===== config.mk =====
export PLATFORM = asap7
export DESIGN_NAME = mips_single_cycle_cpu
export DESIGN_NICKNAME = d
export VERILOG_FILES = /design/src/rtl/mips_pkg.sv /design/src/rtl/mips_regfile.sv /design/src/rtl/mips_single_cycle_cpu.sv
export SDC_FILE = /design/constraint.sdc
export NUM_CORES = 2
export LEC_CHECK = 0
export BUFFER_PORTS_ARGS = -buffer_cell BUFx2_ASAP7_75t_R
export CORE_ASPECT_RATIO = 1.4
export CORE_MARGIN = 1.5
export CORE_UTILIZATION = 65
export CORNER = BC
export DETAILED_ROUTE_END_ITERATION = 8
export PLACE_DENSITY = 0.95
export SLEW_MARGIN = 10
export SYNTH_ARGS = -nofsm -noshare
export SYNTH_HDL_FRONTEND = slang
export SYNTH_SLANG_ARGS = --single-unit

===== constraint.sdc =====
# times in ps, capacitances in fF
create_clock -name Clock -period 1468 [get_ports Clock]
set_clock_uncertainty 20 [all_clocks]
set_input_delay 220.2 -clock Clock [delete_from_list [all_inputs] [get_ports Clock]]
set_output_delay 220.2 -clock Clock [all_outputs]
set_load 1 [all_outputs]

===== src/rtl/mips_pkg.sv =====
// rtl/mips_pkg.sv - shared opcode/funct constants and control enums for the MIPS core
package mips_pkg;

  localparam logic [5:0] OP_RTYPE = 6'h00;
  localparam logic [5:0] OP_J     = 6'h02;
  localparam logic [5:0] OP_BEQ   = 6'h04;
  localparam logic [5:0] OP_BNE   = 6'h05;
  localparam logic [5:0] OP_ADDI  = 6'h08;
  localparam logic [5:0] OP_ADDIU = 6'h09;
  localparam logic [5:0] OP_SLTI  = 6'h0A;
  localparam logic [5:0] OP_ANDI  = 6'h0C;
  localparam logic [5:0] OP_ORI   = 6'h0D;
  localparam logic [5:0] OP_XORI  = 6'h0E;
  localparam logic [5:0] OP_LUI   = 6'h0F;
  localparam logic [5:0] OP_LW    = 6'h23;
  localparam logic [5:0] OP_SW    = 6'h2B;

  localparam logic [5:0] F_SLL  = 6'h00;
  localparam logic [5:0] F_SRL  = 6'h02;
  localparam logic [5:0] F_ADD  = 6'h20;
  localparam logic [5:0] F_ADDU = 6'h21;
  localparam logic [5:0] F_SUB  = 6'h22;
  localparam logic [5:0] F_SUBU = 6'h23;
  localparam logic [5:0] F_AND  = 6'h24;
  localparam logic [5:0] F_OR   = 6'h25;
  localparam logic [5:0] F_XOR  = 6'h26;
  localparam logic [5:0] F_NOR  = 6'h27;
  localparam logic [5:0] F_SLT  = 6'h2A;

  typedef enum logic [3:0] {
    ALU_ADD, ALU_SUB, ALU_AND, ALU_OR, ALU_XOR,
    ALU_NOR, ALU_SLT, ALU_SLL, ALU_SRL, ALU_LUI
  } alu_op_e;

  typedef enum logic [1:0] {EXT_SIGN, EXT_ZERO, EXT_UPPER} ext_mode_e;

  function automatic logic [31:0] extend_imm(input logic [15:0] imm, input ext_mode_e mode);
    case (mode)
      EXT_ZERO:  extend_imm = {16'h0000, imm};
      EXT_UPPER: extend_imm = {imm, 16'h0000};
      default:   extend_imm = {{16{imm[15]}}, imm};
    endcase
  endfunction

endpackage


===== src/rtl/mips_regfile.sv =====
// rtl/mips_regfile.sv - GPR file: two async read ports, one sync write port, sync clear
module mips_regfile #(
  parameter int REG_COUNT = 32
) (
  input  logic        clk_i,
  input  logic        rst_i,
  input  logic        we_i,
  input  logic [4:0]  waddr_i,
  input  logic [31:0] wdata_i,
  input  logic [4:0]  raddr1_i,
  input  logic [4:0]  raddr2_i,
  output logic [31:0] rdata1_o,
  output logic [31:0] rdata2_o
);
  localparam int AW = $clog2(REG_COUNT);

  logic [31:0] regs_q [REG_COUNT];

  always_ff @(posedge clk_i) begin
    if (rst_i) begin
      for (int i = 0; i < REG_COUNT; i++) regs_q[i] <= '0;
    end else if (we_i && waddr_i != 5'd0) begin
      regs_q[waddr_i[AW-1:0]] <= wdata_i;
    end
  end

  // Register 0 is forced to zero on the read side, so its storage is never observed.
  assign rdata1_o = (raddr1_i == 5'd0) ? 32'h0 : regs_q[raddr1_i[AW-1:0]];
  assign rdata2_o = (raddr2_i == 5'd0) ? 32'h0 : regs_q[raddr2_i[AW-1:0]];

endmodule


===== src/rtl/mips_single_cycle_cpu.sv =====
// rtl/mips_single_cycle_cpu.sv - single-cycle MIPS core: PC, decode, ALU, next-PC, write-back
module mips_single_cycle_cpu
  import mips_pkg::*;
#(
  parameter logic [31:0] RESET_PC  = 32'h0000_0000,
  parameter int          REG_COUNT = 32
) (
  input  logic        Clock,
  input  logic        Reset,
  input  logic [31:0] Instruction,
  input  logic [31:0] DataToWd,
  output logic [31:0] addr,
  output logic [31:0] ALU_result,
  output logic [31:0] Ext_Imm,
  output logic [31:0] Out1,
  output logic [31:0] Out2,
  output logic        MemWrite,
  output logic        MemtoReg
);
  logic [31:0] pc_q, pc_d, pc_plus4, sext_imm, alu_a, alu_b, wb_data;
  logic [5:0]  opcode, funct;
  logic [4:0]  rs, rt, rd, shamt, wb_addr;
  logic        reg_write, reg_dst_rd, alu_src_imm, mem_write_dec, is_beq, is_bne, is_j;
  alu_op_e     alu_op;
  ext_mode_e   ext_mode;

  assign opcode = Instruction[31:26];
  assign rs     = Instruction[25:21];
  assign rt     = Instruction[20:16];
  assign rd     = Instruction[15:11];
  assign shamt  = Instruction[10:6];
  assign funct  = Instruction[5:0];

  always_comb begin
    reg_write     = 1'b0;
    reg_dst_rd    = 1'b0;
    alu_src_imm   = 1'b0;
    mem_write_dec = 1'b0;
    MemtoReg      = 1'b0;
    is_beq        = 1'b0;
    is_bne        = 1'b0;
    is_j          = 1'b0;
    alu_op        = ALU_ADD;
    ext_mode      = EXT_SIGN;
    case (opcode)
      OP_RTYPE: begin
        reg_dst_rd = 1'b1;
        reg_write  = 1'b1;
        case (funct)
          F_ADD, F_ADDU: alu_op = ALU_ADD;
          F_SUB, F_SUBU: alu_op = ALU_SUB;
          F_AND:         alu_op = ALU_AND;
          F_OR:          alu_op = ALU_OR;
          F_XOR:         alu_op = ALU_XOR;
          F_NOR:         alu_op = ALU_NOR;
          F_SLT:         alu_op = ALU_SLT;
          F_SLL:         alu_op = ALU_SLL;
          F_SRL:         alu_op = ALU_SRL;
          default:       reg_write = 1'b0;
        endcase
      end
      OP_ADDI, OP_ADDIU: begin reg_write = 1'b1; alu_src_imm = 1'b1; end
      OP_SLTI: begin reg_write = 1'b1; alu_src_imm = 1'b1; alu_op = ALU_SLT; end
      OP_ANDI: begin reg_write = 1'b1; alu_src_imm = 1'b1; alu_op = ALU_AND; ext_mode = EXT_ZERO; end
      OP_ORI:  begin reg_write = 1'b1; alu_src_imm = 1'b1; alu_op = ALU_OR;  ext_mode = EXT_ZERO; end
      OP_XORI: begin reg_write = 1'b1; alu_src_imm = 1'b1; alu_op = ALU_XOR; ext_mode = EXT_ZERO; end
      OP_LUI:  begin reg_write = 1'b1; alu_src_imm = 1'b1; alu_op = ALU_LUI; ext_mode = EXT_UPPER; end
      OP_LW:   begin reg_write = 1'b1; alu_src_imm = 1'b1; MemtoReg = 1'b1; end
      OP_SW:   begin alu_src_imm = 1'b1; mem_write_dec = 1'b1; end
      OP_BEQ:  begin is_beq = 1'b1; alu_op = ALU_SUB; end
      OP_BNE:  begin is_bne = 1'b1; alu_op = ALU_SUB; end
      OP_J:    is_j = 1'b1;
      default: ;
    endcase
  end

  assign sext_imm = {{16{Instruction[15]}}, Instruction[15:0]};
  assign Ext_Imm  = extend_imm(Instruction[15:0], ext_mode);
  assign MemWrite = mem_write_dec & ~Reset;

  // Shifts take their operand from rt; the amount comes from the shamt field.
  assign alu_a = (alu_op == ALU_SLL || alu_op == ALU_SRL) ? Out2 : Out1;
  assign alu_b = alu_src_imm ? Ext_Imm : Out2;

  always_comb begin
    case (alu_op)
      ALU_SUB: ALU_result = alu_a - alu_b;
      ALU_AND: ALU_result = alu_a & alu_b;
      ALU_OR:  ALU_result = alu_a | alu_b;
      ALU_XOR: ALU_result = alu_a ^ alu_b;
      ALU_NOR: ALU_result = ~(alu_a | alu_b);
      ALU_SLT: ALU_result = {31'h0, $signed(alu_a) < $signed(alu_b)};
      ALU_SLL: ALU_result = alu_a << shamt;
      ALU_SRL: ALU_result = alu_a >> shamt;
      ALU_LUI: ALU_result = alu_b;
      default: ALU_result = alu_a + alu_b;
    endcase
  end

  assign wb_addr = reg_dst_rd ? rd : rt;
  assign wb_data = MemtoReg ? DataToWd : ALU_result;

  mips_regfile #(.REG_COUNT(REG_COUNT)) u_regfile (
    .clk_i    (Clock),
    .rst_i    (Reset),
    .we_i     (reg_write & ~Reset),
    .waddr_i  (wb_addr),
    .wdata_i  (wb_data),
    .raddr1_i (rs),
    .raddr2_i (rt),
    .rdata1_o (Out1),
    .rdata2_o (Out2)
  );

  assign pc_plus4 = pc_q + 32'd4;

  always_comb begin
    pc_d = pc_plus4;
    if ((is_beq && Out1 == Out2) || (is_bne && Out1 != Out2)) pc_d = pc_plus4 + (sext_imm << 2);
    else if (is_j) pc_d = {pc_plus4[31:28], Instruction[25:0], 2'b00};
  end

  always_ff @(posedge Clock) begin
    if (Reset) pc_q <= RESET_PC;
    else       pc_q <= pc_d;
  end

  assign addr = pc_q;

endmodule


===== asap7_excerpts/config.mk =====
# Excerpt of asap7/config.mk
# The design's config.mk overrides what is set with ?=.
export DONT_USE_CELLS          = *x1p*_ASAP7* *xp*_ASAP7*
export DONT_USE_CELLS          += SDF* ICG*
export IO_PLACER_H             ?= M4
export IO_PLACER_V             ?= M5
export MIN_ROUTING_LAYER       ?= M2
export MIN_CLK_ROUTING_LAYER   ?= M4
export MAX_ROUTING_LAYER       ?= M7

===== asap7_excerpts/tech.lef =====
# Excerpt of asap7/lef/asap7_tech_1x_201209.lef
LAYER M2
  TYPE ROUTING ;
  DIRECTION HORIZONTAL ;
  WIDTH 0.018 ;
  PITCH 0.045 0.036 ;
END M2
LAYER M3
  TYPE ROUTING ;
  DIRECTION VERTICAL ;
  PITCH 0.036 ;
  WIDTH 0.018 ;
END M3
LAYER M4
  TYPE ROUTING ;
  DIRECTION HORIZONTAL ;
  PITCH 0.048 ;
  WIDTH 0.024 ;
END M4
LAYER M5
  TYPE ROUTING ;
  DIRECTION VERTICAL ;
  PITCH 0.048 ;
  WIDTH 0.024 ;
END M5
LAYER M6
  TYPE ROUTING ;
  DIRECTION HORIZONTAL ;
  PITCH 0.064 ;
  WIDTH 0.032 ;
END M6
LAYER M7
  TYPE ROUTING ;
  DIRECTION VERTICAL ;
  PITCH 0.064 ;
  WIDTH 0.032 ;
  TYPE ROUTING ;
  DIRECTION VERTICAL ;
END M7
# Excerpt of asap7/lef/asap7sc7p5t_28_R_1x_220121a.lef
SITE asap7sc7p5t
  CLASS CORE ;
  SIZE 0.054 BY 0.270 ;
END asap7sc7p5t

===== asap7_excerpts/setRC.tcl =====
# Excerpt of asap7/setRC.tcl
# kohm/um and fF/um, for estimates until the routed wires are extracted.
set_layer_rc -layer M2 -resistance 4.62311E-02 -capacitance 1.84542E-01
set_layer_rc -layer M3 -resistance 3.63251E-02 -capacitance 1.53955E-01
set_layer_rc -layer M4 -resistance 2.03083E-02 -capacitance 1.89434E-01
set_layer_rc -layer M5 -resistance 1.93005E-02 -capacitance 1.71593E-01
set_layer_rc -layer M6 -resistance 1.18619E-02 -capacitance 1.76146E-01
set_layer_rc -layer M7 -resistance 1.25311E-02 -capacitance 1.47030E-01
set_wire_rc -signal -resistance 3.23151E-02 -capacitance 1.73323E-01
set_wire_rc -clock -resistance 5.13971E-02 -capacitance 1.44549E-01

===== asap7_excerpts/cells.lib =====
/* An excerpt, not the whole library; the values are those that the flow read. Cells: for some kinds
   of gate, the type with the most total area after synthesis. It also covers part of the worst
   setup path after layout. Some of that path's arcs have their delay table, with only the index
   points near the path's slews and loads. Of an arc's conditions, only those that set its delay on
   the path are kept. Further tables are examples, with their first few index points only. Units and
   nominal conditions, the same in each file, are given once. Everything else is left out. */
/* asap7/lib/NLDM/asap7sc7p5t_AO_RVT_FF_nldm_211120.lib.gz */
library (asap7sc7p5t_AO_RVT_FF_nldm_211120) {
  delay_model : table_lookup;
  capacitive_load_unit (1,ff);
  leakage_power_unit : "1pW";
  time_unit : "1ps";
  voltage_unit : "1V";
  input_threshold_pct_fall : 50;
  input_threshold_pct_rise : 50;
  nom_temperature : 0;
  nom_voltage : 0.77;
  output_threshold_pct_fall : 50;
  output_threshold_pct_rise : 50;
  slew_lower_threshold_pct_fall : 10;
  slew_lower_threshold_pct_rise : 10;
  slew_upper_threshold_pct_fall : 90;
  slew_upper_threshold_pct_rise : 90;
  operating_conditions (PVT_0P77V_0C) {
    process : 1;
    temperature : 0;
    voltage : 0.77;
  }
  lu_table_template (delay_template_7x7_x1) {
    variable_1 : input_net_transition;
    variable_2 : total_output_net_capacitance;
  }
  power_lut_template (power_template_7x7_x1) {
    variable_1 : input_transition_time;
    variable_2 : total_output_net_capacitance;
  }
  cell (AO211x2_ASAP7_75t_R) {
    area : 0.23328;
    pin (Y) {
      direction : output;
      function : "(A1 * A2) + (B) + (C)";
      timing () {
        related_pin : "B";
        timing_sense : positive_unate;
        timing_type : combinational;
        when : "(A1 * !A2 * !C)";
        cell_fall (delay_template_7x7_x1) {
          index_1 ("5, 10, 20");
          index_2 ("1.44, 2.88");
          values ( \
            "16.9285, 19.4275", \
            "18.0711, 20.5558", \
            "20.2656, 22.7499" \
          );
        }
      }
    }
    pin (A1) {
      direction : input;
      capacitance : 0.99904;
    }
    pin (A2) {
      direction : input;
      capacitance : 0.946684;
    }
    pin (B) {
      direction : input;
      capacitance : 0.903784;
    }
    pin (C) {
      direction : input;
      capacitance : 0.944065;
    }
  }
  cell (AO21x1_ASAP7_75t_R) {
    area : 0.08748;
    leakage_power () {
      value : 82.0151;
    }
    pin (Y) {
      direction : output;
      function : "(A1 * A2) + (B)";
      internal_power () {
        related_pin : "B";
        when : "(!A1 * !A2)";
        rise_power (power_template_7x7_x1) {
          index_1 ("5, 10");
          index_2 ("0.72, 1.44, 2.88");
          values ( \
            "0.124563, 0.130423, 0.135505", \
            "0.118582, 0.123404, 0.128664" \
          );
        }
      }
    }
    pin (A1) {
      direction : input;
      capacitance : 0.620008;
    }
    pin (A2) {
      direction : input;
      capacitance : 0.634173;
    }
    pin (B) {
      direction : input;
      capacitance : 0.634463;
    }
  }
}
/* asap7/lib/NLDM/asap7sc7p5t_INVBUF_RVT_FF_nldm_220122.lib.gz */
library (asap7sc7p5t_INVBUF_RVT_FF_nldm_211120) {
  lu_table_template (delay_template_7x7_x1) {
    variable_1 : input_net_transition;
    variable_2 : total_output_net_capacitance;
  }
  cell (BUFx2_ASAP7_75t_R) {
    area : 0.0729;
    leakage_power () {
      value : 86.9786;
    }
    pin (Y) {
      direction : output;
      function : "A";
    }
    pin (A) {
      direction : input;
      capacitance : 0.577042;
    }
  }
  cell (INVx4_ASAP7_75t_R) {
    area : 0.08748;
    pin (Y) {
      direction : output;
      function : "!A";
      timing () {
        related_pin : "A";
        timing_sense : negative_unate;
        timing_type : combinational;
        cell_fall (delay_template_7x7_x1) {
          index_1 ("160, 320");
          index_2 ("23.04, 46.08, 92.16");
          values ( \
            "45.7458, 69.2429, 104.854", \
            "58.6585, 90.0325, 136.844" \
          );
        }
      }
    }
    pin (A) {
      direction : input;
      capacitance : 2.5933;
    }
  }
}
/* asap7/lib/NLDM/asap7sc7p5t_OA_RVT_FF_nldm_211120.lib.gz */
library (asap7sc7p5t_OA_RVT_FF_nldm_211120) {
  lu_table_template (delay_template_7x7_x1) {
    variable_1 : input_net_transition;
    variable_2 : total_output_net_capacitance;
  }
  cell (OA211x2_ASAP7_75t_R) {
    area : 0.11664;
    leakage_power () {
      value : 109.87;
    }
    pin (Y) {
      direction : output;
      function : "(A1 * B * C) + (A2 * B * C)";
    }
    pin (A1) {
      direction : input;
      capacitance : 0.541166;
    }
    pin (A2) {
      direction : input;
      capacitance : 0.570419;
    }
    pin (B) {
      direction : input;
      capacitance : 0.437017;
    }
    pin (C) {
      direction : input;
      capacitance : 0.447261;
    }
  }
  cell (OA31x2_ASAP7_75t_R) {
    area : 0.2187;
    pin (Y) {
      direction : output;
      function : "(A1 * B1) + (A2 * B1) + (A3 * B1)";
      timing () {
        related_pin : "B1";
        timing_sense : positive_unate;
        timing_type : combinational;
        when : "(A1 * !A2 * !A3)";
        cell_fall (delay_template_7x7_x1) {
          index_1 ("10, 20, 40");
          index_2 ("5.76, 11.52, 23.04");
          values ( \
            "28.2614, 35.9977, 49.9561", \
            "31.5965, 39.3382, 53.3032", \
            "38.0331, 45.8319, 59.8062" \
          );
        }
      }
    }
    pin (A1) {
      direction : input;
      capacitance : 0.976859;
    }
    pin (A2) {
      direction : input;
      capacitance : 0.981166;
    }
    pin (A3) {
      direction : input;
      capacitance : 1.15869;
    }
    pin (B1) {
      direction : input;
      capacitance : 0.556164;
    }
  }
}
/* asap7/lib/NLDM/asap7sc7p5t_SIMPLE_RVT_FF_nldm_211120.lib.gz */
library (asap7sc7p5t_SIMPLE_RVT_FF_nldm_250407) {
  lu_table_template (delay_template_7x7) {
    variable_1 : input_net_transition;
    variable_2 : total_output_net_capacitance;
  }
  cell (OR3x1_ASAP7_75t_R) {
    area : 0.08748;
    pin (Y) {
      direction : output;
      function : "(A) + (B) + (C)";
      timing () {
        related_pin : "C";
        timing_sense : positive_unate;
        timing_type : combinational;
        cell_fall (delay_template_7x7) {
          index_1 ("5, 10, 20, 40");
          index_2 ("0.72, 1.44, 2.88");
          values ( \
            "19.7481, 22.3152, 26.5745", \
            "20.6325, 23.1986, 27.4568", \
            "22.3352, 24.8895, 29.1497", \
            "24.8863, 27.5249, 31.9081" \
          );
        }
      }
    }
    pin (A) {
      direction : input;
      capacitance : 0.653695;
    }
    pin (B) {
      direction : input;
      capacitance : 0.613187;
    }
    pin (C) {
      direction : input;
      capacitance : 0.646268;
    }
  }
  cell (XNOR2x2_ASAP7_75t_R) {
    area : 0.16038;
    pin (Y) {
      direction : output;
      function : "(A * B) + (!A * !B)";
      timing () {
        related_pin : "A";
        timing_sense : positive_unate;
        timing_type : combinational;
        when : "B";
        cell_fall (delay_template_7x7) {
          index_1 ("20, 40");
          index_2 ("5.76, 11.52, 23.04");
          values ( \
            "29.4465, 36.849, 50.5822", \
            "33.386, 40.836, 54.5999" \
          );
        }
      }
    }
    pin (A) {
      direction : input;
      capacitance : 1.08224;
    }
    pin (B) {
      direction : input;
      capacitance : 1.01434;
    }
  }
}
/* asap7/lib/NLDM/asap7sc7p5t_SEQ_RVT_FF_nldm_220123.lib */
library (asap7sc7p5t_SEQ_RVT_FF_nldm_220123) {
  power_lut_template (passive_power_template_7x1) {
    variable_1 : input_transition_time;
  }
  cell (DFFHQNx1_ASAP7_75t_R) {
    area : 0.2916;
    leakage_power () {
      value : 150.698;
    }
    pin (QN) {
      direction : output;
      function : "IQN";
    }
    pin (CLK) {
      direction : input;
      capacitance : 0.52201;
      internal_power () {
        when : "(!D * !QN)";
        fall_power (passive_power_template_7x1) {
          index_1 ("5, 10");
          values ( \
            "0.729938, 0.724046" \
          );
        }
      }
    }
    pin (D) {
      direction : input;
      capacitance : 0.62135;
    }
    ff (IQN,IQNN) {
      clocked_on : "CLK";
      next_state : "!D";
    }
  }
}

# Word-level counts from Yosys, hierarchy flattened
# Memories as Yosys holds them, arrays and structs flattened.
# Index checks and enable logic that the tools add are counted.
# op_classes
add_sub_neg,4
order_cmp,1
eq_ne,35
n_shift,2
n_mux,30
n_bitwise,7
reduce_logical,17
# ops
cell,count
one-hot mux 32 bit (9 select lines),1
two-way mux 32 bit,7
== test 6 bit (second input constant),11
adder 32 bit,2
one-hot mux 32 bit (2 select lines),1
== test 6 x 4 -> 1 bit (second input constant),7
adder 32 x 3 -> 32 bit (second input constant),1
bitwise AND 32 bit,1
== test 32 bit,1
< comparator 32 bit,1
inequality test 32 bit,1
inverter 32 bit,1
bitwise OR 32 bit,1
one-hot mux 4 bit (8 select lines),1
OR reduction 32 bit,1
left shift 32 x 5 -> 32 bit,1
>> shifter 32 x 5 -> 32 bit,1
subtractor 32 bit,1
XOR 32 bit,1
two-way mux 28 bit,1
one-hot mux 4 bit (7 select lines),1
== test 4 x 3 -> 1 bit (second input constant),4
two-way mux 1 bit,14
== test 6 x 2 -> 1 bit (second input constant),2
21 further kinds,32
# word_totals
ff_bits,32
ram_bits,1024
inputBits,66
out_inout_bits,162
elab_cells,98
memories,1
# memory_table
memory,depth,width,read_ports,rd_ports_with_merged_regs,write_ports,line,text
u_regfile.regs_q,32,32,2,0,32,mips_regfile.sv:17,logic [31:0] regs_q [REG_COUNT];

# Logic depth before layout (Yosys ltp)
# depth
ltp_word,12
depth_mapped,23
ltp_nobuf,19

# By module
# A second synthesis with hierarchy kept.
# hier_totals
hier_cells,9537
hier_area_um2,1143.101
# by_module_without_submodules
mod,n_inst,cells_per_inst,area_each_um2,seq_area_each_um2
mips_regfile,1,7061,883.708,289.267
mips_single_cycle_cpu,1,2476,259.393,8.748

# Worst setup path before layout
# No wires, ideal clock.
# synth_timing
kind,input -> output
start,input port Instruction[26]
end,output port ALU_result[18]
arrival_time_ps,699.2
t_required_ps,1227.8
setup_slack_ps,528.6
cell_stages,22
n_path_buf,7
cell_sequence,BUFx3 > OR3x1 > OR4x1 > BUFx2 > OR3x2 > NAND2x2 > BUFx4f > BUFx3 > BUFx3 > BUFx2 > OAI21x1 > AND2x2 > FAx1 > OA21x2 > AO221x1 > AO21x1 > AO21x1 > AO21x1 > XNOR2x2 > AND2x2 > BUFx3 > OR3x1
# synth_between
elab_chain_len,9
word_cells_on_any_way,42
cone_classes,add/sub (2); eq/ne (22); shift (2); mux (7); bitwise (4); reduce/logical (5)
# synth_rtl
element,line,text
from (decl),mips_single_cycle_cpu.sv:10,"input logic [31:0] Instruction,"
branches (longest 8 deep; another with adder 32 bit),n/a,
one-hot mux 32 bit (9 select lines) *,mips_single_cycle_cpu.sv:86,case (alu_op)
to (decl),mips_single_cycle_cpu.sv:13,"output logic [31:0] ALU_result,"
# Mark *: on every way between the ends.

# Final worst setup path
# layout_timing
start,input port Instruction[21]
end,output port ALU_result[18]
# layout_between
elab_chain_len,6
word_cells_on_any_way,13
cone_classes,add/sub (2); shift (2); mux (3); bitwise (4); reduce/logical (1); memory (1)
# layout_rtl
element,line,text
memory read (32 x 32 bit) or zero test 5 bit (tied branches),n/a,
two-way mux 32 bit *,mips_regfile.sv:28,assign rdata1_o = (raddr1_i == 5'd0) ? 32'h0 : regs_q[raddr1_i[AW-1:0]];
two-way mux 32 bit *,mips_single_cycle_cpu.sv:82,assign alu_a = (alu_op == ALU_SLL || alu_op == ALU_SRL) ? Out2 : Out1;
branches (longest 2 deep; another with adder 32 bit),n/a,
one-hot mux 32 bit (9 select lines) *,mips_single_cycle_cpu.sv:86,
# Marked as above.

# Cells and area after synthesis, for the excerpt's cell types
# synth_cell_usage
lib_cell,count,total_area_um2
DFFHQNx1,1022,298.015
AO21x1,943,82.494
OA211x2,698,81.415
BUFx2,992,72.317
OR3x1,803,70.246
XNOR2x2,137,21.972
AO211x2,59,13.764
OA31x2,35,7.654
types not in the excerpt (43),5323,524.559
total,10012,1172.436

# Slew, load and delay along the final worst setup path
# Loads are pin plus wire capacitance. Wire resistance can move a delay away from a plain table lookup.
# layout_launch
kind,input -> output
port_arrival_ps,220.2
# layout_arcs
lib_cell,arc,edges,input_wire_delay_ps,input_slew_ps,fanout,load_cap_fF,cell_delay_ps,out_arrival_ps
BUFx8,A to Y,rise to rise,0.2,0.6,108,113.32,29.1,249.4
INVx4,A to Y,rise to fall,54.1,189.1,49,53.90,57.7,361.3
BUFx16f,A to Y,fall to fall,32.3,161.1,46,50.54,45.3,438.9
BUFx3,A to Y,fall to fall,25.0,84.2,54,52.12,43.3,507.2
OA211x2,A2 to Y,fall to fall,44.3,162.6,1,0.98,52.1,603.6
AO211x2,B to Y,fall to fall,0.1,13.3,1,0.95,17.9,621.6
AO221x1,A1 to Y,fall to fall,0.1,10.5,1,1.60,24.4,646.1
OA31x2,B1 to Y,fall to fall,0.4,16.0,5,6.69,30.6,677.1
AO21x2,A1 to Y,fall to fall,1.7,24.8,6,8.90,31.9,710.7
XNOR2x2,A to Y,fall to fall,4.0,33.3,14,12.60,39.3,753.9
AND2x2,B to Y,fall to fall,2.9,39.7,5,3.83,27.1,783.9
OR3x1,C to Y,fall to fall,0.2,15.2,1,0.74,21.6,805.7
OA211x2,C to Y,fall to fall,0.1,8.7,2,1.90,29.2,835.0
AO21x1,B to Y,fall to fall,0.1,12.5,1,1.31,18.3,853.5
XNOR2x2,B to Y,fall to fall,0.2,10.4,1,0.98,18.9,872.5
AND2x2,B to Y,fall to fall,0.1,7.3,32,28.82,35.5,908.1
OR3x1,B to Y,fall to fall,7.8,89.9,1,2.12,37.3,953.2
BUFx2,A to Y,fall to fall,0.4,18.2,1,1.31,17.3,971.0
# layout_path_end
arrival_time_ps,971.1
t_required_ps,1227.8
setup_slack_ps,256.7

==> results.tsv <==
metric	value	unit
outcome	complete, but fails checks	
failed_checks	max-capacitance violations, max-slew violations	
end_kind	output pin	
h_tree_levels	2	
critical_path.top_delay_family	compound AO/OA/AOI/OAI gates	
finalWorstSetupSlack	257	ps
setup_viol	0	
drt_pass1_iterations	6	
seq_area_frac_synth	25.4	%
timing.fmax	826	MHz
synth_cells	10012	
num_antenna_cells	0	
drc	0	
synth_cell_types	51	
placement_rows	185	
routed_length_on_m4	8.44	mm
fillerInstances	7515	
via_per_inst	10.6	
power.ir.vdd_worst	1.92	mV
power.sequential.fraction	35.5	%
routed_wire_length	40.9	mm
grt_first_pass_wirelength	56.5	mm
globalRouteTotalUtil	22.2	%
worst_ep_required_time	1228	ps
critical_path_launch_point	Instruction[21]	
cp-start-kind	primary input	
m3_wirelength	18.9	mm
p_per_area	2550	mW/mm^2
worst_path_max_delay_cell	INVx4_ASAP7_75t_R	
power_switching	1.04	mW
tritoncts	built	
post-route-min-period	1211	ps
async_flop_share	0	%
yosys_warnings	1	
die_h	53.3	um
top_signal_layer_used	M7	
numCtsBuffers	47	
crit_path_max_fanout	108	
unrepaired_setup_endpoints_after_global_routing	false	
clkSlewWorstSetupHoldPaths	18	ps
synth_area_per_cell	0.117	um^2
critical-path-max-stage-delay	58	ps
fin_crit_sh	82.5	%
timing.slew.headroom	-26.8	%
drv_slew	192	
cts-root-buf	BUFx16f_ASAP7_75t_R	
vias	104735	
hpwl	27.3	mm
internal-power	1.94	mW
gp_congestion	0.853	
buffer_ports.inserted	225	
rr_startpoint	u_regfile.regs_q[5][27]$_SDFFCE_PN0P_	
comb_power_share	34.1	%
fin_util	65.4	%
drive_above_1_share	31.2	%
p_leak	796	nW
floorplan.initialDensity	65.5	%
design.portCount	228	
timing_worst_setup_path_type	in -> out	
timing.critical_path.buf_inv	5	
hold_path_startpoint	u_regfile.regs_q[1][11]$_SDFFCE_PN0P_	
global_route.overflow_total	0	
clkLatencyLatePin	86	ps
synth_flop_cell	DFFHQNx1_ASAP7_75t_R	
cts_resized	0	
cts_hold_buf	0	
design_power_total	2.98	mW
synth_seq_cells	1022	
power_frac_clock	30.4	%
wire_per_inst	4.13	um
clock_sink_count	1022	
arrival	971	ps
drt-initial-drc-count	3911	
max_slew.worst_pin.slew	406	ps
cp_cell_sequence	BUFx8, INVx4, BUFx16f, BUFx3, OA211x2, AO211x2, AO221x1, OA31x2, AO21x2, XNOR2x2, AND2x2, OR3x1, OA211x2, AO21x1, XNOR2x2, AND2x2, OR3x1, BUFx2	
syn-cell-area	0.00117	mm^2
route.layer.m2.wl	8.42	mm
layoutNonFillerInstCount	9910	
hold_path.class	reg -> reg	
place.detailed.instances	9812	
drtAntennaViolNets	0	
core_region	0.00179	mm^2
clk_path_buf_depth	3	
vias_in_the_first_global_route	90477	
finalHoldViolCount	0	
grt_start_max_net_pins	168	
cts_setup_buffers	0	
timing.setup.tns	0	ps
final_nets	9480	
area_growth	-0.149	%
power.share.switching	35.0	%
dp_worst_setup_slack	339	ps
max_cap_viol	1	
die-area	0.00207	mm^2
die_x	38.9	um
## power by group through the flow
stage | sequential, mW | combinational, mW | clock (mW)
after floorplan | 1.10 | 0.822 | 0
after global routing | 1.06 | 1.01 | 0.915
final | 1.06 | 1.01 | 0.906
after CTS | 1.06 | 0.964 | 0.889
after global placement | 1.10 | 0.952 | 0
after detailed placement | 1.10 | 0.962 | 0
## stage by stage
| step | hold WS, ps | instance area (um^2) |
|---|---|---|
| global placement | 22.3 | 1140 |
| global route | 23.7 | 1170 |
| floorplan | 21.8 | 1170 |
| detailed placement | 22.6 | 1140 |
| finish | 23.5 | 1170 |
| CTS | 23.2 | 1170 |
## worst reg2reg max path: stages (launching register included)
cell,delay (ps)
DFFHQNx1_ASAP7_75t_R,45
AND2x2_ASAP7_75t_R,20
AO21x1_ASAP7_75t_R,19
OA221x2_ASAP7_75t_R,27
AO221x1_ASAP7_75t_R,24
OA31x2_ASAP7_75t_R,33
INVx1_ASAP7_75t_R,30
XNOR2x2_ASAP7_75t_R,29
AND4x1_ASAP7_75t_R,33
AND5x1_ASAP7_75t_R,32
AND4x1_ASAP7_75t_R,29
XNOR2x2_ASAP7_75t_R,28
NAND2x1_ASAP7_75t_R,71
INVx1_ASAP7_75t_R,104
OA211x2_ASAP7_75t_R,70
OA21x2_ASAP7_75t_R,17
## metal layers
metal / global-route usage (%) / vias up
M7: 0.817 / -
M1: - / 34280
M6: 0.0713 / 67
M2: 39.1 / 52359
M3: 44.6 / 14227
M4: 10.4 / 3486
M5: 14.9 / 316
## kinds of logic (layout without fill, tap and decap cells)
kind of cell	count (synthesis)	in the layout	share of synthesized area [%]
compound gates	3853	3853	39.1
xor+xnor	153	153	2.10
fa+ha+maj	46	46	0.546
buf+inv	1930	1364	9.84
flops	1022	1022	25.4
other cells	1	2	0.00373
simple gates	3007	3007	22.9
## sequential cells by signal, indices dropped and copies added (netlist names)
signal	cells
addr	30
u_regfile.regs_q	992
## cells in the mapped netlist, drive strengths merged (14+ instances only)
library cell,n,area [um^2]
AND4,68,6.94
AOI211,137,24.0
AO32,113,13.2
OR2,201,17.6
NAND2,798,69.9
BUF,1035,76.2
OR3,805,70.5
NOR2,235,20.6
XOR2,14,2.25
OA221,79,18.4
AO21,944,82.6
NOR3,14,2.25
DFFHQN,1022,298
INV,895,39.2
AOI221,53,10.8
AO211,59,13.8
XNOR2,139,22.3
MAJ,41,5.38
OA31,35,7.65
OA21,652,66.5
NAND3,17,2.73
OA211,698,81.4
AO31,64,14.9
AND2,462,40.5
AND3,251,22.0
AO221,169,24.6
AOI21,110,12.8
OAI21,682,79.5
OR4,137,14.0
## area by class of cell
cell class                 count  area (um^2)  share of cell area [%]
timing repair buffer         382         34.4                    2.94
tap                          463         13.5                    1.15
inverter                     895         39.4                    3.37
clock buffer                  73         24.8                    2.12
clock inverter                14         1.46                   0.125
multi-input combinational   7059          759                    64.8
sequential                  1022          298                    25.5
tie                            2       0.0875                 0.00747
## cells in the final DEF, fill, tap and decap left out, types with 13 or more instances in the layout
cell / instances
OA31x2_ASAP7_75t_R: 35
AO22x1_ASAP7_75t_R: 13
OR4x1_ASAP7_75t_R: 137
BUFx3_ASAP7_75t_R: 127
AO221x1_ASAP7_75t_R: 169
XNOR2x2_ASAP7_75t_R: 137
AND3x1_ASAP7_75t_R: 251
NOR2x1_ASAP7_75t_R: 235
AOI221x1_ASAP7_75t_R: 53
OR2x2_ASAP7_75t_R: 201
AND4x1_ASAP7_75t_R: 68
XOR2x2_ASAP7_75t_R: 14
MAJx2_ASAP7_75t_R: 41
AOI21x1_ASAP7_75t_R: 110
AO31x2_ASAP7_75t_R: 64
AO21x1_ASAP7_75t_R: 943
DFFHQNx1_ASAP7_75t_R: 1022
OA211x2_ASAP7_75t_R: 698
NAND3x1_ASAP7_75t_R: 17
BUFx24_ASAP7_75t_R: 45
OA221x2_ASAP7_75t_R: 79
OR3x1_ASAP7_75t_R: 803
BUFx6f_ASAP7_75t_R: 23
AO32x1_ASAP7_75t_R: 113
AND2x2_ASAP7_75t_R: 460
NAND2x1_ASAP7_75t_R: 797
OA21x2_ASAP7_75t_R: 652
BUFx16f_ASAP7_75t_R: 16
AOI211x1_ASAP7_75t_R: 137
BUFx2_ASAP7_75t_R: 225
OAI21x1_ASAP7_75t_R: 682
INVx1_ASAP7_75t_R: 884
NOR3x1_ASAP7_75t_R: 14
AO211x2_ASAP7_75t_R: 59
## worst paths after layout
path | end | slack, ps | depth (start not counted)
min reg2reg | u_regfile.regs_q[1][11]$_SDFFCE_PN0P_ | 24 | 2
max reg2reg | addr[11]$_SDFF_PP0_ | 831 | 15
max | ALU_result[18] | 257 | 18
min | u_regfile.regs_q[1][11]$_SDFFCE_PN0P_ | 24 | 2
No activity file was read; power rests on OpenSTA's default activity.
